===== src/rtl/key_pkg.sv =====
// key_pkg: shared channel FSM encoding and counter width helpers for the key debouncer
package key_pkg;
    typedef enum logic [2:0] {IDLE, PRESS_WAIT, PRESSED, HELD, RELEASE_WAIT} key_state_e;
    function automatic int clog2(input int v);
        int r = 0;
        int x = v - 1;
        while (x > 0) begin
            r++;
            x = x >> 1;
        end
        return r;
    endfunction
    function automatic int cnt_width(input int a, input int b, input int c);
        int m = (a > b) ? a : b;
        m = (m > c) ? m : c;
        return clog2(m + 1);
    endfunction
endpackage


===== src/rtl/key_debounce_n_if.sv =====
// key_debounce_n_if: raw key inputs and debounced key event outputs
interface key_debounce_n_if #(parameter int N_KEYS = 8);
    logic [N_KEYS-1:0] key_i;
    logic [N_KEYS-1:0] level_o;
    logic [N_KEYS-1:0] press_o;
    logic [N_KEYS-1:0] release_o;
    logic [N_KEYS-1:0] long_o;
    logic [N_KEYS-1:0] repeat_o;
    logic              any_press_o;
    modport master (output key_i, input level_o, press_o, release_o, long_o, repeat_o, any_press_o);
    modport slave  (input key_i, output level_o, press_o, release_o, long_o, repeat_o, any_press_o);
endinterface


===== src/rtl/key_debounce_chan.sv =====
// key_debounce_chan: one key channel with synchronizer, press/long/repeat FSM and private counter
module key_debounce_chan
    import key_pkg::*;
#(
    parameter int DEBOUNCE_CYC = 1000000,
    parameter int LONG_CYC     = 50000000,
    parameter int REPEAT_CYC   = 10000000,
    parameter int REPEAT_EN    = 1,
    parameter int ACTIVE_LOW   = 1
) (
    input  logic clk,
    input  logic rst,
    input  logic key,
    output logic level,
    output logic press_pulse,
    output logic release_pulse,
    output logic long_pulse,
    output logic repeat_pulse,
    output logic press_next
);
    localparam int CNT_W = cnt_width(DEBOUNCE_CYC, LONG_CYC, REPEAT_CYC);
    localparam logic [CNT_W-1:0] DB_T = CNT_W'(DEBOUNCE_CYC - 1);
    localparam logic [CNT_W-1:0] LG_T = CNT_W'(LONG_CYC - 1);
    localparam logic [CNT_W-1:0] RP_T = CNT_W'(REPEAT_CYC - 1);
    localparam logic INACTIVE = (ACTIVE_LOW != 0);
    logic [1:0] sync;
    logic s;
    key_state_e state, state_d;
    logic [CNT_W-1:0] cnt, cnt_d;
    logic held, held_d, level_d, release_d, long_d, repeat_d;
    always_ff @(posedge clk or posedge rst) begin
        if (rst) begin
            sync          <= {2{INACTIVE}};
            s             <= 1'b0;
            state         <= IDLE;
            cnt           <= '0;
            held          <= 1'b0;
            level         <= 1'b0;
            press_pulse   <= 1'b0;
            release_pulse <= 1'b0;
            long_pulse    <= 1'b0;
            repeat_pulse  <= 1'b0;
        end else begin
            sync          <= {sync[0], key};
            s             <= sync[1] ^ INACTIVE;
            state         <= state_d;
            cnt           <= cnt_d;
            held          <= held_d;
            level         <= level_d;
            press_pulse   <= press_next;
            release_pulse <= release_d;
            long_pulse    <= long_d;
            repeat_pulse  <= repeat_d;
        end
    end
    // held remembers whether RELEASE_WAIT was entered from HELD, so a bounce resumes there
    always_comb begin
        state_d    = state;
        cnt_d      = cnt + 1'b1;
        held_d     = held;
        level_d    = level;
        press_next = 1'b0;
        release_d  = 1'b0;
        long_d     = 1'b0;
        repeat_d   = 1'b0;
        case (state)
            IDLE: begin
                cnt_d   = '0;
                state_d = s ? PRESS_WAIT : IDLE;
            end
            PRESS_WAIT:
                if (!s) begin
                    state_d = IDLE;
                    cnt_d   = '0;
                end else if (cnt == DB_T) begin
                    state_d    = PRESSED;
                    cnt_d      = '0;
                    held_d     = 1'b0;
                    level_d    = 1'b1;
                    press_next = 1'b1;
                end
            PRESSED:
                if (!s) begin
                    state_d = RELEASE_WAIT;
                    cnt_d   = '0;
                    held_d  = 1'b0;
                end else if (cnt == LG_T) begin
                    state_d = HELD;
                    cnt_d   = '0;
                    long_d  = 1'b1;
                end
            HELD:
                if (!s) begin
                    state_d = RELEASE_WAIT;
                    cnt_d   = '0;
                    held_d  = 1'b1;
                end else if (cnt == RP_T) begin
                    cnt_d    = '0;
                    repeat_d = (REPEAT_EN != 0);
                end
            RELEASE_WAIT:
                if (s) begin
                    state_d = held ? HELD : PRESSED;
                    cnt_d   = '0;
                end else if (cnt == DB_T) begin
                    state_d   = IDLE;
                    cnt_d     = '0;
                    level_d   = 1'b0;
                    release_d = 1'b1;
                end
            default: begin
                state_d = IDLE;
                cnt_d   = '0;
            end
        endcase
    end
endmodule


===== src/rtl/key_debounce_n.sv =====
// key_debounce_n: N independent debounced key channels with a combined press indicator
module key_debounce_n #(
    parameter int N_KEYS       = 8,
    parameter int DEBOUNCE_CYC = 1000000,
    parameter int LONG_CYC     = 50000000,
    parameter int REPEAT_CYC   = 10000000,
    parameter int REPEAT_EN    = 1,
    parameter int ACTIVE_LOW   = 1
) (
    input logic clk,
    input logic rst,
    key_debounce_n_if.slave bus
);
    logic [N_KEYS-1:0] press_next;
    for (genvar i = 0; i < N_KEYS; i++) begin : g_chan
        key_debounce_chan #(
            .DEBOUNCE_CYC(DEBOUNCE_CYC),
            .LONG_CYC(LONG_CYC),
            .REPEAT_CYC(REPEAT_CYC),
            .REPEAT_EN(REPEAT_EN),
            .ACTIVE_LOW(ACTIVE_LOW)
        ) u_chan (
            .clk(clk),
            .rst(rst),
            .key(bus.key_i[i]),
            .level(bus.level_o[i]),
            .press_pulse(bus.press_o[i]),
            .release_pulse(bus.release_o[i]),
            .long_pulse(bus.long_o[i]),
            .repeat_pulse(bus.repeat_o[i]),
            .press_next(press_next[i])
        );
    end
    always_ff @(posedge clk or posedge rst) begin
        if (rst) bus.any_press_o <= 1'b0;
        else     bus.any_press_o <= |press_next;
    end
endmodule


===== src/flat_wrapper.sv =====
// flat-port wrapper written by rule: the top's interface ports become plain ports
module key_debounce_n_flat 
#(
    parameter int N_KEYS       = 8,
    parameter int DEBOUNCE_CYC = 1000000,
    parameter int LONG_CYC     = 50000000,
    parameter int REPEAT_CYC   = 10000000,
    parameter int REPEAT_EN    = 1,
    parameter int ACTIVE_LOW   = 1
)
  (clk, rst, bus_key_i, bus_level_o, bus_press_o, bus_release_o, bus_long_o, bus_repeat_o, bus_any_press_o);
  key_debounce_n_if #(.N_KEYS(N_KEYS)) bus_i ();
  input logic clk;
  input logic rst;
  input wire logic [$bits(bus_i.key_i)-1:0] bus_key_i;
  output wire logic [$bits(bus_i.level_o)-1:0] bus_level_o;
  output wire logic [$bits(bus_i.press_o)-1:0] bus_press_o;
  output wire logic [$bits(bus_i.release_o)-1:0] bus_release_o;
  output wire logic [$bits(bus_i.long_o)-1:0] bus_long_o;
  output wire logic [$bits(bus_i.repeat_o)-1:0] bus_repeat_o;
  output wire logic [$bits(bus_i.any_press_o)-1:0] bus_any_press_o;
  assign bus_i.key_i = bus_key_i;
  assign bus_level_o = bus_i.level_o;
  assign bus_press_o = bus_i.press_o;
  assign bus_release_o = bus_i.release_o;
  assign bus_long_o = bus_i.long_o;
  assign bus_repeat_o = bus_i.repeat_o;
  assign bus_any_press_o = bus_i.any_press_o;
  key_debounce_n #(.N_KEYS(N_KEYS), .DEBOUNCE_CYC(DEBOUNCE_CYC), .LONG_CYC(LONG_CYC), .REPEAT_CYC(REPEAT_CYC), .REPEAT_EN(REPEAT_EN), .ACTIVE_LOW(ACTIVE_LOW)) u_core (.clk(clk), .rst(rst), .bus(bus_i));
endmodule

===== config.mk =====
export PLATFORM = asap7
export DESIGN_NAME = key_debounce_n_flat
export DESIGN_NICKNAME = d
export VERILOG_FILES = /design/src/rtl/key_pkg.sv /design/src/rtl/key_debounce_n_if.sv /design/src/rtl/key_debounce_chan.sv /design/src/rtl/key_debounce_n.sv /design/src/flat_wrapper.sv
export SDC_FILE = /design/constraint.sdc
export NUM_CORES = 1
export LEC_CHECK = 0
export CORE_ASPECT_RATIO = 1.25
export CORE_MARGIN = 0.5
export CORE_UTILIZATION = 45
export CORNER = TC
export CTS_BUF_LIST = BUFx2_ASAP7_75t_R BUFx4_ASAP7_75t_R BUFx8_ASAP7_75t_R
export CTS_CLUSTER_SIZE = 30
export DETAILED_ROUTE_END_ITERATION = 6
export DONT_BUFFER_PORTS = 1
export PLACE_DENSITY = 0.63
export SETUP_SLACK_MARGIN = 2.0
export SYNTH_ARGS = -nofsm -noshare
export SYNTH_HDL_FRONTEND = slang
export SYNTH_HIERARCHICAL = 1
export SYNTH_MINIMUM_KEEP_SIZE = 0
export SYNTH_SLANG_ARGS = --single-unit

===== constraint.sdc =====
# times in ps, capacitances in fF
create_clock -name clk -period 650 [get_ports clk]
set_input_delay 130 -clock clk [delete_from_list [all_inputs] [get_ports clk]]
set_output_delay 130 -clock clk [all_outputs]
set_load 0.5 [all_outputs]

==> run_results.csv, run 1 <==
group,metric,value,unit
clocking,cts_root_buf,"BUFx8",
timing,fin_tns_setup,0,ps
final_layout,diodes,0,
critical_path,ff2ff_setup_slack,198,ps
critical_path,r2r_cells,5,
floorplan,die_y,28.4,um
placement,place_hpwl,3140,um
yosys,ys_seq_area_share,42.7,%
clocking,ctsHoldBuffers,0,
clocking,clock_latency,84,ps
critical_path,startpoint_type,"flop",
route,vias,16700,
final_layout,drive_above_1_share,28.6,%
timing,drv_slew,0,
route,antenna_left,0,
floorplan,die_area,652,sq um
clocking,cts_tree,"done",
clocking,cts_sinks,305,
floorplan,die_w,22.9,um
yosys,synth_area,271,sq um
route,viasPerCell,7.69,
critical_path,crit_required,714,ps
global_routing,globalRouteTotalUtil,8.54,%
final_layout,utilization,48.5,%
yosys,ys.flop_type,"DFFASRHQNx1",
timing,setup_viol,0,
timing,hold_violations,0,
clocking,cts_buffers,38,
route,m2_length,1770,um
global_routing,first_global_vias,15200,
critical_path,critPathMaxFanout,26,
power_and_ir_drop,p_per_area,3130,mW/mm^2
timing,period_needed,452,ps
floorplan,initial_core_util,45.4,%
yosys,yosysWarnings,41,
critical_path,rr_startpoint,"u_core/g_chan[5].u_chan/cnt[12]$_DFF_PP0_",
timing,clock.fmax,2210,MHz
placement,port_buffers,0,
critical_path,worstSetupPathType,"reg2reg",
floorplan,io_pins,51,
timing,tightestPinTransition,264,ps
hold_path,hp-class,"in2async",
global_routing,grt_pass1_wl,7520,um
yosys,yosys.area.top_type_share,42.7,%
placement,place_congestion,0.567,
yosys,async_reset_ff_share,100,%
global_routing,grt_overflow,0,
floorplan,core,596,sq um
yosys,synth.area.top_cells,"DFFASRHQNx1 (43%), OA31x2 (13%), OR3x1 (5.5%)",
yosys,yosysMostFrequentCell,"DFFASRHQNx1",
timing,max_slew_margin,17.4,%
critical_path,crit_path_cell_trace,"NAND2x1 -> OR5x1 -> OR3x1 -> AND4x1 -> OA31x2",
critical_path,cp_slowest_cell,"AND4x1",
yosys,synth_cells,1693,
critical_path,end_kind,"flop",
yosys,yosys.cell_types.count,37,
floorplan,num_rows,101,
flow_run,maxCapViolations,0,
clocking,h-tree-depth,2,
status,outcome,"completed",
timing,finalCritPeriodShare,69.5,%
global_routing,grt_max_degree,39,
final_layout,layout-area-overhead-vs-synth,6.82,%
route,drt_iter0_drc,357,
timing,rsz0062_at_grt,"no",
yosys,synth_top_area_cell,"DFFASRHQNx1",
yosys,ys_seq_elements,305,
power_and_ir_drop,irDropWorstVdd,2.51,mV
critical_path,startpoint,"u_core/g_chan[5].u_chan/cnt[12]$_DFF_PP0_",
timing,skew,5.09,ps
clocking,post_cts_resized,0,
route,wl_m3,2500,um
critical_path,arrival,516,ps
final_layout,nNetsFinal,1949,
critical_path,r2r_end,"u_core/g_chan[5].u_chan/cnt[17]$_DFF_PP0_",
route,drc,0,
clocking,postCtsSetupBuffers,0,
yosys,synth.avg_cell_area,0.160,sq um
route,avgRoutedWirePerCell,2.15,um
critical_path,slowest_delay,136,ps
clocking,clk_pin_slew,15,ps
route,routed_wl,4650,um
route,dr.pass1.iters,4,
clocking,cts_max_path_buffers,3,
route,dr_wl_m4,285,um
yosys,yosys-top-cells-count,"DFFASRHQNx1 (305), INVx1 (192), OR3x1 (169)",
power_and_ir_drop,leakagePower,201,nW
## per-layer routing
metal	global-route usage, %	share of wire [%]
M5	1.58	2.1
M7	0	0
M6	0	0
M4	1.72	6.1
M2	19.4	38
M3	18.8	54
## state kept, by name, summed over array words and instances, names as in the netlist
name                                flops
u_core/bus.any_press_o                  1
u_core/g_chan.u_chan/cnt              208
u_core/g_chan.u_chan/held               8
u_core/g_chan.u_chan/level              8
u_core/g_chan.u_chan/long_pulse         8
u_core/g_chan.u_chan/press_pulse        8
u_core/g_chan.u_chan/release_pulse      8
u_core/g_chan.u_chan/repeat_pulse       8
u_core/g_chan.u_chan/s                  8
u_core/g_chan.u_chan/state             24
u_core/g_chan.u_chan/sync              16
## worst max-delay path, delay by kind of cell (launching register included)
family | cells | cell delay [ps]
AOI/OAI and AO/OA | 1 | 74
DFF | 1 | 112
and+or+nand+nor | 4 | 229
## worst max-delay path by stage
stage | to
floorplan | u_core/g_chan[6].u_chan/cnt[25]$_DFF_PP0_
CTS | u_core/g_chan[5].u_chan/cnt[17]$_DFF_PP0_
global route | u_core/g_chan[5].u_chan/cnt[17]$_DFF_PP0_
detailed placement | u_core/g_chan[5].u_chan/cnt[22]$_DFF_PP0_
global placement | u_core/g_chan[5].u_chan/cnt[0]$_DFF_PP0_
finish | u_core/g_chan[5].u_chan/cnt[17]$_DFF_PP0_
## cell type report
type	count	area, sq um
inverter	192	8.40
clock inverter	3	0.190
multi-input combinational	1088	135
fill	2870	307
timing repair buffer	9	0.787
tie	305	13.3
clock buffer	63	9.70
tap	202	5.89
sequential	305	116
## placed cells by master, fill, tap and decap left out, types with 3 or more instances in the layout
cell,n
BUFx8,50
AOI211x1,7
TIEHIx1,305
OR2x2,39
OR5x1,59
AO21x1,11
XOR2x2,92
AND3x1,32
NAND3x1,8
BUFx2,13
OR4x1,122
AND5x1,6
AND4x1,24
AND2x2,73
OR3x1,169
XNOR2x2,39
AO33x2,6
NAND2x1,73
OAI21x1,58
AND3x2,11
OA21x2,29
OA31x2,157
NOR3x1,3
INVx1,192
OA211x2,28
DFFASRHQNx1,305
BUFx3,9
NOR2x1,24
AO22x2,8
## stage by stage
stage / std cells / power [W] / hold WS [ps] / instance area, sq um / worst slack [ps]
final: 2167 / 0.000906 / 28.6 / 289 / 198
after global routing: 2167 / 0.000942 / 21.5 / 289 / 186
after CTS: 2167 / 0.000915 / 22.2 / 289 / 206
after detailed placement: 2101 / 0.000438 / 41.8 / 279 / 206
after global placement: 2101 / 0.000437 / 41.4 / 279 / 212
after floorplan: 1989 / 0.000434 / 40.9 / 284 / 290
## cell families (layout without fill, tap and decap cells)
family	after synthesis	count (layout)	synth area share (%)
compound gates	312	312	19.5
xor+xnor	131	131	7.76
other cells	9	305	0.145
simple gates	645	645	22.7
flops	305	305	42.7
buf+inv	291	267	7.18
## where the power goes
group	internal (W)	switching, W
logic	0.0000248	0.0000582
clock network	0.000280	0.000196
registers	0.000331	0.0000165
(Power assumes the default switching activity.)
==> run 2: changes to the inputs <==
PLACE_DENSITY = 0.65   (was 0.63)
clock period = 380 ps   (was 650 ps; I/O delays follow)
==> run 2 against run 1 <==
Net effect:
- via count grew 3.5%
- die area is the same
- hold slack lost 21 ps
- sequential power grew 69%
- routed wire length grew 4.5%
- register-to-register slack lost 180 ps
- critical path type unchanged
- count of clock-buffer cells in the layout shrank 5
- critical path depth grew 1
- worst setup slack lost 180 ps
- clock power grew 71%
==> run_results.csv, run 2 (synthesis gave the netlist of run 1 again) <==
group,metric,value,unit
status,outcome,"completed",
timing,whs,7.13,ps
floorplan,core,596,sq um
clocking,cts_buffers,40,
critical_path,r2r_end,"u_core/g_chan[1].u_chan/cnt[6]$_DFF_PP0_",
floorplan,io_pins,51,
timing,skew,5.68,ps
critical_path,critPathMaxFanout,26,
flow_run,maxCapViolations,0,
route,avgRoutedWirePerCell,2.13,um
timing,clock.fmax,2770,MHz
route,vias,17200,
critical_path,worstSetupPathType,"reg2reg",
route,antenna_left,0,
timing,drv_slew,0,
floorplan,die_y,28.4,um
timing,hold_violations,0,
clocking,h-tree-depth,2,
critical_path,arrival,437,ps
clocking,cts_sinks,305,
placement,port_buffers,0,
timing,period_needed,360,ps
hold_path,hp-class,"in2async",
final_layout,regMostFlops,"u_core/g_chan.u_chan/cnt",
route,drc,0,
final_layout,stdcell_area,300,sq um
timing,setup_viol,0,
floorplan,die_w,22.9,um
power_and_ir_drop,leakagePower,224,nW
timing,fin_tns_setup,0,ps
global_routing,grt_overflow,0,
route,viasPerCell,7.54,
final_layout,final_cell_mix,"DFFASRHQNx1 (305), TIEHIx1 (305), INVx1 (192)",
placement,place_hpwl,3420,um
final_layout,utilization,50.3,%
final_layout,reg_top3,"u_core/g_chan.u_chan/cnt (208), u_core/g_chan.u_chan/state (24), u_core/g_chan.u_chan/sync (16)",
critical_path,end_kind,"flop",
placement,placed_area,289,sq um
final_layout,diodes,0,
floorplan,die_area,652,sq um
timing,finalCritPeriodShare,94.9,%
clocking,cts_root_buf,"BUFx8",
final_layout,drive_above_1_share,32.7,%
global_routing,globalRouteTotalUtil,9.05,%
clocking,clk_pin_slew,15,ps
clocking,postCtsSetupBuffers,0,
global_routing,grt_pass1_wl,7970,um
floorplan,num_rows,101,
critical_path,ff2ff_setup_slack,20,ps
critical_path,rr_startpoint,"u_core/g_chan[1].u_chan/cnt[2]$_DFF_PP0_",
route,dr.pass1.iters,4,
global_routing,first_global_vias,16300,
timing,tightestPinTransition,197,ps
power_and_ir_drop,p_per_area,5230,mW/mm^2
route,drt_iter0_drc,335,
final_layout,instances_no_fill,2288,
critical_path,crit_required,457,ps
route,routed_wl,4870,um
critical_path,r2r_cells,6,
clocking,cts_tree,"done",
timing,rsz0062_at_grt,"no",
floorplan,initial_core_util,45.4,%
placement,placed_cells_incl_taps,2199,
clocking,cts_max_path_buffers,3,
clocking,clock_latency,85,ps
final_layout,largest_reg_flops,208,
placement,place_congestion,0.569,
final_layout,layout-area-overhead-vs-synth,10.8,%
final_layout,nNetsFinal,2067,
global_routing,grt_max_degree,39,
timing,max_slew_margin,38.4,%
critical_path,startpoint_type,"flop",
power_and_ir_drop,irDropWorstVdd,4.55,mV
==> run 2: cell types whose count changed in the layout (fill, tap and decap cells not counted) <==
cell / before / now
INVx3: 1 / 6
BUFx2: 13 / 29
BUFx3: 9 / 90
INVx2: 2 / 6
INVx4: 0 / 1
BUFx6f: 0 / 17
BUFx8: 50 / 47
==> run 2: repair_timing <==
item	in CTS	in global routing
hold buffers	18	0
hold endpoints to repair	14	0
gates resized for setup	0	0
==> run 2: stage by stage <==
step,setup slack (ps),total power (W)
floorplan,19.8,0.000743
global placement,25.4,0.000763
detailed placement,21.6,0.000765
CTS,17.0,0.00158
global route,6.85,0.00163
finish,19.5,0.00157
==> run 2: area by class of cell <==
cell class	instances	area, sq um
Sequential cell	305	116
Inverter	192	8.40
Timing Repair Buffer	125	11.7
Fill cell	2913	296
Multi-Input combinational cell	1088	135
Tie cell	305	13.3
Clock inverter	13	0.875
Tap cell	202	5.89
Clock buffer	58	9.03
==> run 2: layer usage <==
metal / up-vias / share of wire [%] / wire length (um) / global-route usage [%]
M2: 9943 / 36 / 1760 / 19.8
M6: 0 / 0 / 0 / 0
M3: 729 / 55 / 2680 / 20.5
M5: 0 / 2.0 / 99 / 1.57
M7: - / 0 / 0 / 0
M4: 94 / 6.7 / 324 / 1.96
M1: 6480 / - / - / -
==> run 2: how the worst max path moves through the flow <==
| stage | start | endpoint | slack, ps | depth (start not counted) |
|---|---|---|---|---|
| after CTS | u_core/g_chan[3].u_chan/cnt[19]$_DFF_PP0_ | u_core/bus.any_press_o$_DFF_PP0_ | 17 | 6 |
| after global placement | u_core/g_chan[3].u_chan/cnt[19]$_DFF_PP0_ | u_core/bus.any_press_o$_DFF_PP0_ | 25 | 6 |
| after global routing | u_core/g_chan[3].u_chan/cnt[19]$_DFF_PP0_ | u_core/bus.any_press_o$_DFF_PP0_ | 7 | 6 |
| after floorplan | u_core/g_chan[6].u_chan/cnt[0]$_DFF_PP0_ | u_core/g_chan[6].u_chan/cnt[25]$_DFF_PP0_ | 20 | 8 |
| final | u_core/g_chan[1].u_chan/cnt[2]$_DFF_PP0_ | u_core/g_chan[1].u_chan/cnt[6]$_DFF_PP0_ | 20 | 6 |
| after detailed placement | u_core/g_chan[3].u_chan/cnt[19]$_DFF_PP0_ | u_core/bus.any_press_o$_DFF_PP0_ | 22 | 6 |
==> run 2: critical path, cell delays in order (launching register included) <==
cell and delay [ps]:
DFFASRHQNx1 72, OR5x1 69, OR3x1 45, OR5x1 57, AO22x2 32, BUFx6f 25, OA31x2 34
==> run 2: where the power goes <==
group          leakage (nW)  internal [W]  total [W]  switching [W]
registers              44.2      0.000566   0.000587      0.0000208
clock network          12.8      0.000456   0.000813       0.000357
logic                   167     0.0000580   0.000170       0.000112
total                   224       0.00108    0.00157       0.000489
==> run 3: changes to the inputs <==
CELL_PAD_IN_SITES_DETAIL_PLACEMENT = 1   (was unset)
CELL_PAD_IN_SITES_GLOBAL_PLACEMENT = 1   (was unset)
PLACE_DENSITY = 0.75   (was 0.65)
SETUP_SLACK_MARGIN = 10.0   (was 2.0)
==> run 3 against run 2 <==
Net effect:
- worst setup slack worse by 1.5 ps
- combinational power up 4%
- final cell count about the same
- critical path depth unchanged
- total power about the same
- highest routed layer unchanged
==> run_results.csv, run 3 (synthesis gave the netlist of run 1 again) <==
group,metric,value,unit
timing,skew,6.92,ps
final_layout,largest_reg_flops,208,
status,outcome,"completed",
clocking,clock_latency,86,ps
critical_path,critPathMaxFanout,26,
clocking,cts_sinks,305,
placement,dp_slack,16.3,ps
clocking,cts_buffers,39,
final_layout,nNetsFinal,2069,
placement,placed_cells_incl_taps,2194,
critical_path,crit_end,"u_core/g_chan[2].u_chan/cnt[14]$_DFF_PP0_",
route,viasPerCell,7.54,
placement,port_buffers,0,
timing,fin_ws,18.1,ps
critical_path,end_kind,"flop",
power_and_ir_drop,irDropWorstVdd,3.93,mV
timing,hold_violations,0,
floorplan,io_pins,51,
flow_run,maxCapViolations,0,
timing,clock.fmax,2760,MHz
critical_path,worstSetupPathType,"reg2reg",
power_and_ir_drop,leakagePower,226,nW
clocking,h-tree-depth,2,
timing,period_needed,362,ps
timing,drv_slew,0,
final_layout,instances_no_fill,2290,
floorplan,die_area,652,sq um
floorplan,num_rows,101,
global_routing,grt_pass1_wl,8510,um
critical_path,crit_required,458,ps
final_layout,regMostFlops,"u_core/g_chan.u_chan/cnt",
global_routing,first_global_vias,17000,
global_routing,grt_overflow,0,
final_layout,drive_above_1_share,32.8,%
final_layout,diodes,0,
global_routing,grt_max_degree,39,
route,dr.pass1.iters,4,
critical_path,r2r_cells,6,
route,avgRoutedWirePerCell,2.28,um
timing,finalCritPeriodShare,95.2,%
route,m2_length,1910,um
final_layout,final_cell_mix,"DFFASRHQNx1 (305), TIEHIx1 (305), INVx1 (192)",
route,routed_wl,5220,um
floorplan,die_y,28.4,um
hold_path,hp-class,"in2reg",
route,dr_wl_m4,304,um
floorplan,core,596,sq um
timing,rsz0062_at_grt,"yes",
critical_path,startpoint_type,"flop",
route,drt_iter0_drc,359,
route,vias,17300,
clocking,cts_tree,"done",
route,drc,0,
timing,max_slew_margin,42.4,%
critical_path,startpoint,"u_core/g_chan[2].u_chan/cnt[2]$_DFF_PP0_",
timing,fin_tns_setup,0,ps
final_layout,reg_top3,"u_core/g_chan.u_chan/cnt (208), u_core/g_chan.u_chan/state (24), u_core/g_chan.u_chan/sync (16)",
placement,place_hpwl,3720,um
final_layout,layout-area-overhead-vs-synth,11.0,%
timing,tightestPinTransition,184,ps
critical_path,r2r_end,"u_core/g_chan[2].u_chan/cnt[14]$_DFF_PP0_",
clocking,cts_root_buf,"BUFx8",
critical_path,ff2ff_setup_slack,18,ps
critical_path,arrival,440,ps
placement,place_congestion,0.546,
floorplan,die_w,22.9,um
route,wl_m3,2920,um
timing,setup_viol,0,
route,antenna_left,0,
clocking,cts_max_path_buffers,3,
floorplan,initial_core_util,45.4,%
power_and_ir_drop,p_per_area,5220,mW/mm^2
critical_path,rr_startpoint,"u_core/g_chan[2].u_chan/cnt[2]$_DFF_PP0_",
clocking,clk_pin_slew,16,ps
global_routing,globalRouteTotalUtil,9.69,%
==> run 3: cell types whose count changed in the layout (fill, tap and decap cells not counted) <==
| cell | change |
|---|---|
| OR4x1 | -1 |
| INVx2 | -1 |
| BUFx6f | +5 |
| BUFx2 | +1 |
| BUFx3 | -4 |
| OR4x2 | +1 |
| AO22x1 | +1 |
==> run 3: worst max-delay path, cell delays in order (launching register included) <==
cell and delay (ps):
DFFASRHQNx1 73, OR5x1 74, OR3x1 45, OR5x1 57
AO22x2 33, BUFx6f 28, OA31x2 32
==> run 3: timing repair <==
| item | in CTS | in global routing |
|---|---|---|
| hold buffers | 18 | 1 |
| setup buffers | 0 | 6 |
| hold endpoints to repair | 22 | 1 |
| endpoints found under the setup margin | 0 | 4 |
| gates resized for setup | 0 | 1 |
==> run 3: how the worst min path moves through the flow <==
| stage | startpoint | endpoint | slack [ps] | cells after the start |
|---|---|---|---|---|
| 6_report | bus_key_i[0] | u_core/g_chan[0].u_chan/sync[0]$_DFF_PP1_ | 9 | 2 |
| 5_1_grt | bus_key_i[0] | u_core/g_chan[0].u_chan/sync[0]$_DFF_PP1_ | 1 | 2 |
| 4_1_cts | bus_key_i[2] | u_core/g_chan[2].u_chan/sync[0]$_DFF_PP1_ | 3 | 2 |
| 3_5_place_dp | u_core/g_chan[4].u_chan/sync[1]$_DFF_PP1_ | u_core/g_chan[4].u_chan/s$_DFF_PP0_ | 41 | 0 |
| 3_3_place_gp | u_core/g_chan[7].u_chan/sync[1]$_DFF_PP1_ | u_core/g_chan[7].u_chan/s$_DFF_PP0_ | 41 | 0 |
| 2_1_floorplan | u_core/g_chan[0].u_chan/sync[1]$_DFF_PP1_ | u_core/g_chan[0].u_chan/s$_DFF_PP0_ | 41 | 0 |
==> run 3: cell type report <==
type / instances / area (sq um)
Inverter: 192 / 8.40
Fill cell: 3685 / 296
Clock inverter: 12 / 0.816
Sequential cell: 305 / 116
Multi-Input combinational cell: 1089 / 135
Tap cell: 202 / 5.89
Tie cell: 305 / 13.3
Timing Repair Buffer: 127 / 12.1
Clock buffer: 58 / 9.03
==> run 3: report_power, final <==
group	internal (W)	total, W	switching, W	leakage, nW
clock network	0.000455	0.000810	0.000354	12.8
registers	0.000566	0.000585	0.0000188	44.2
logic	0.0000597	0.000177	0.000117	169
==> run 3: through the flow <==
step | power [W] | cell area, sq um | utilization (%) | hold WS (ps)
floorplan | 0.000743 | 284 | - | 40.9
global placement | 0.000765 | 289 | 48.4 | 41.4
detailed placement | 0.000768 | 289 | 48.4 | 41.4
CTS | 0.00159 | 300 | 50.3 | 2.60
global route | 0.00163 | 301 | 50.4 | 1.43
finish | 0.00157 | 301 | 50.4 | 9.46
==> run 3: layer usage <==
| layer | global-route usage (%) | share of wire, % |
|---|---|---|
| M7 | 0 | 0 |
| M3 | 22.3 | 56 |
| M2 | 21.1 | 37 |
| M6 | 0 | 0 |
| M4 | 1.87 | 5.8 |
| M5 | 1.52 | 1.7 |
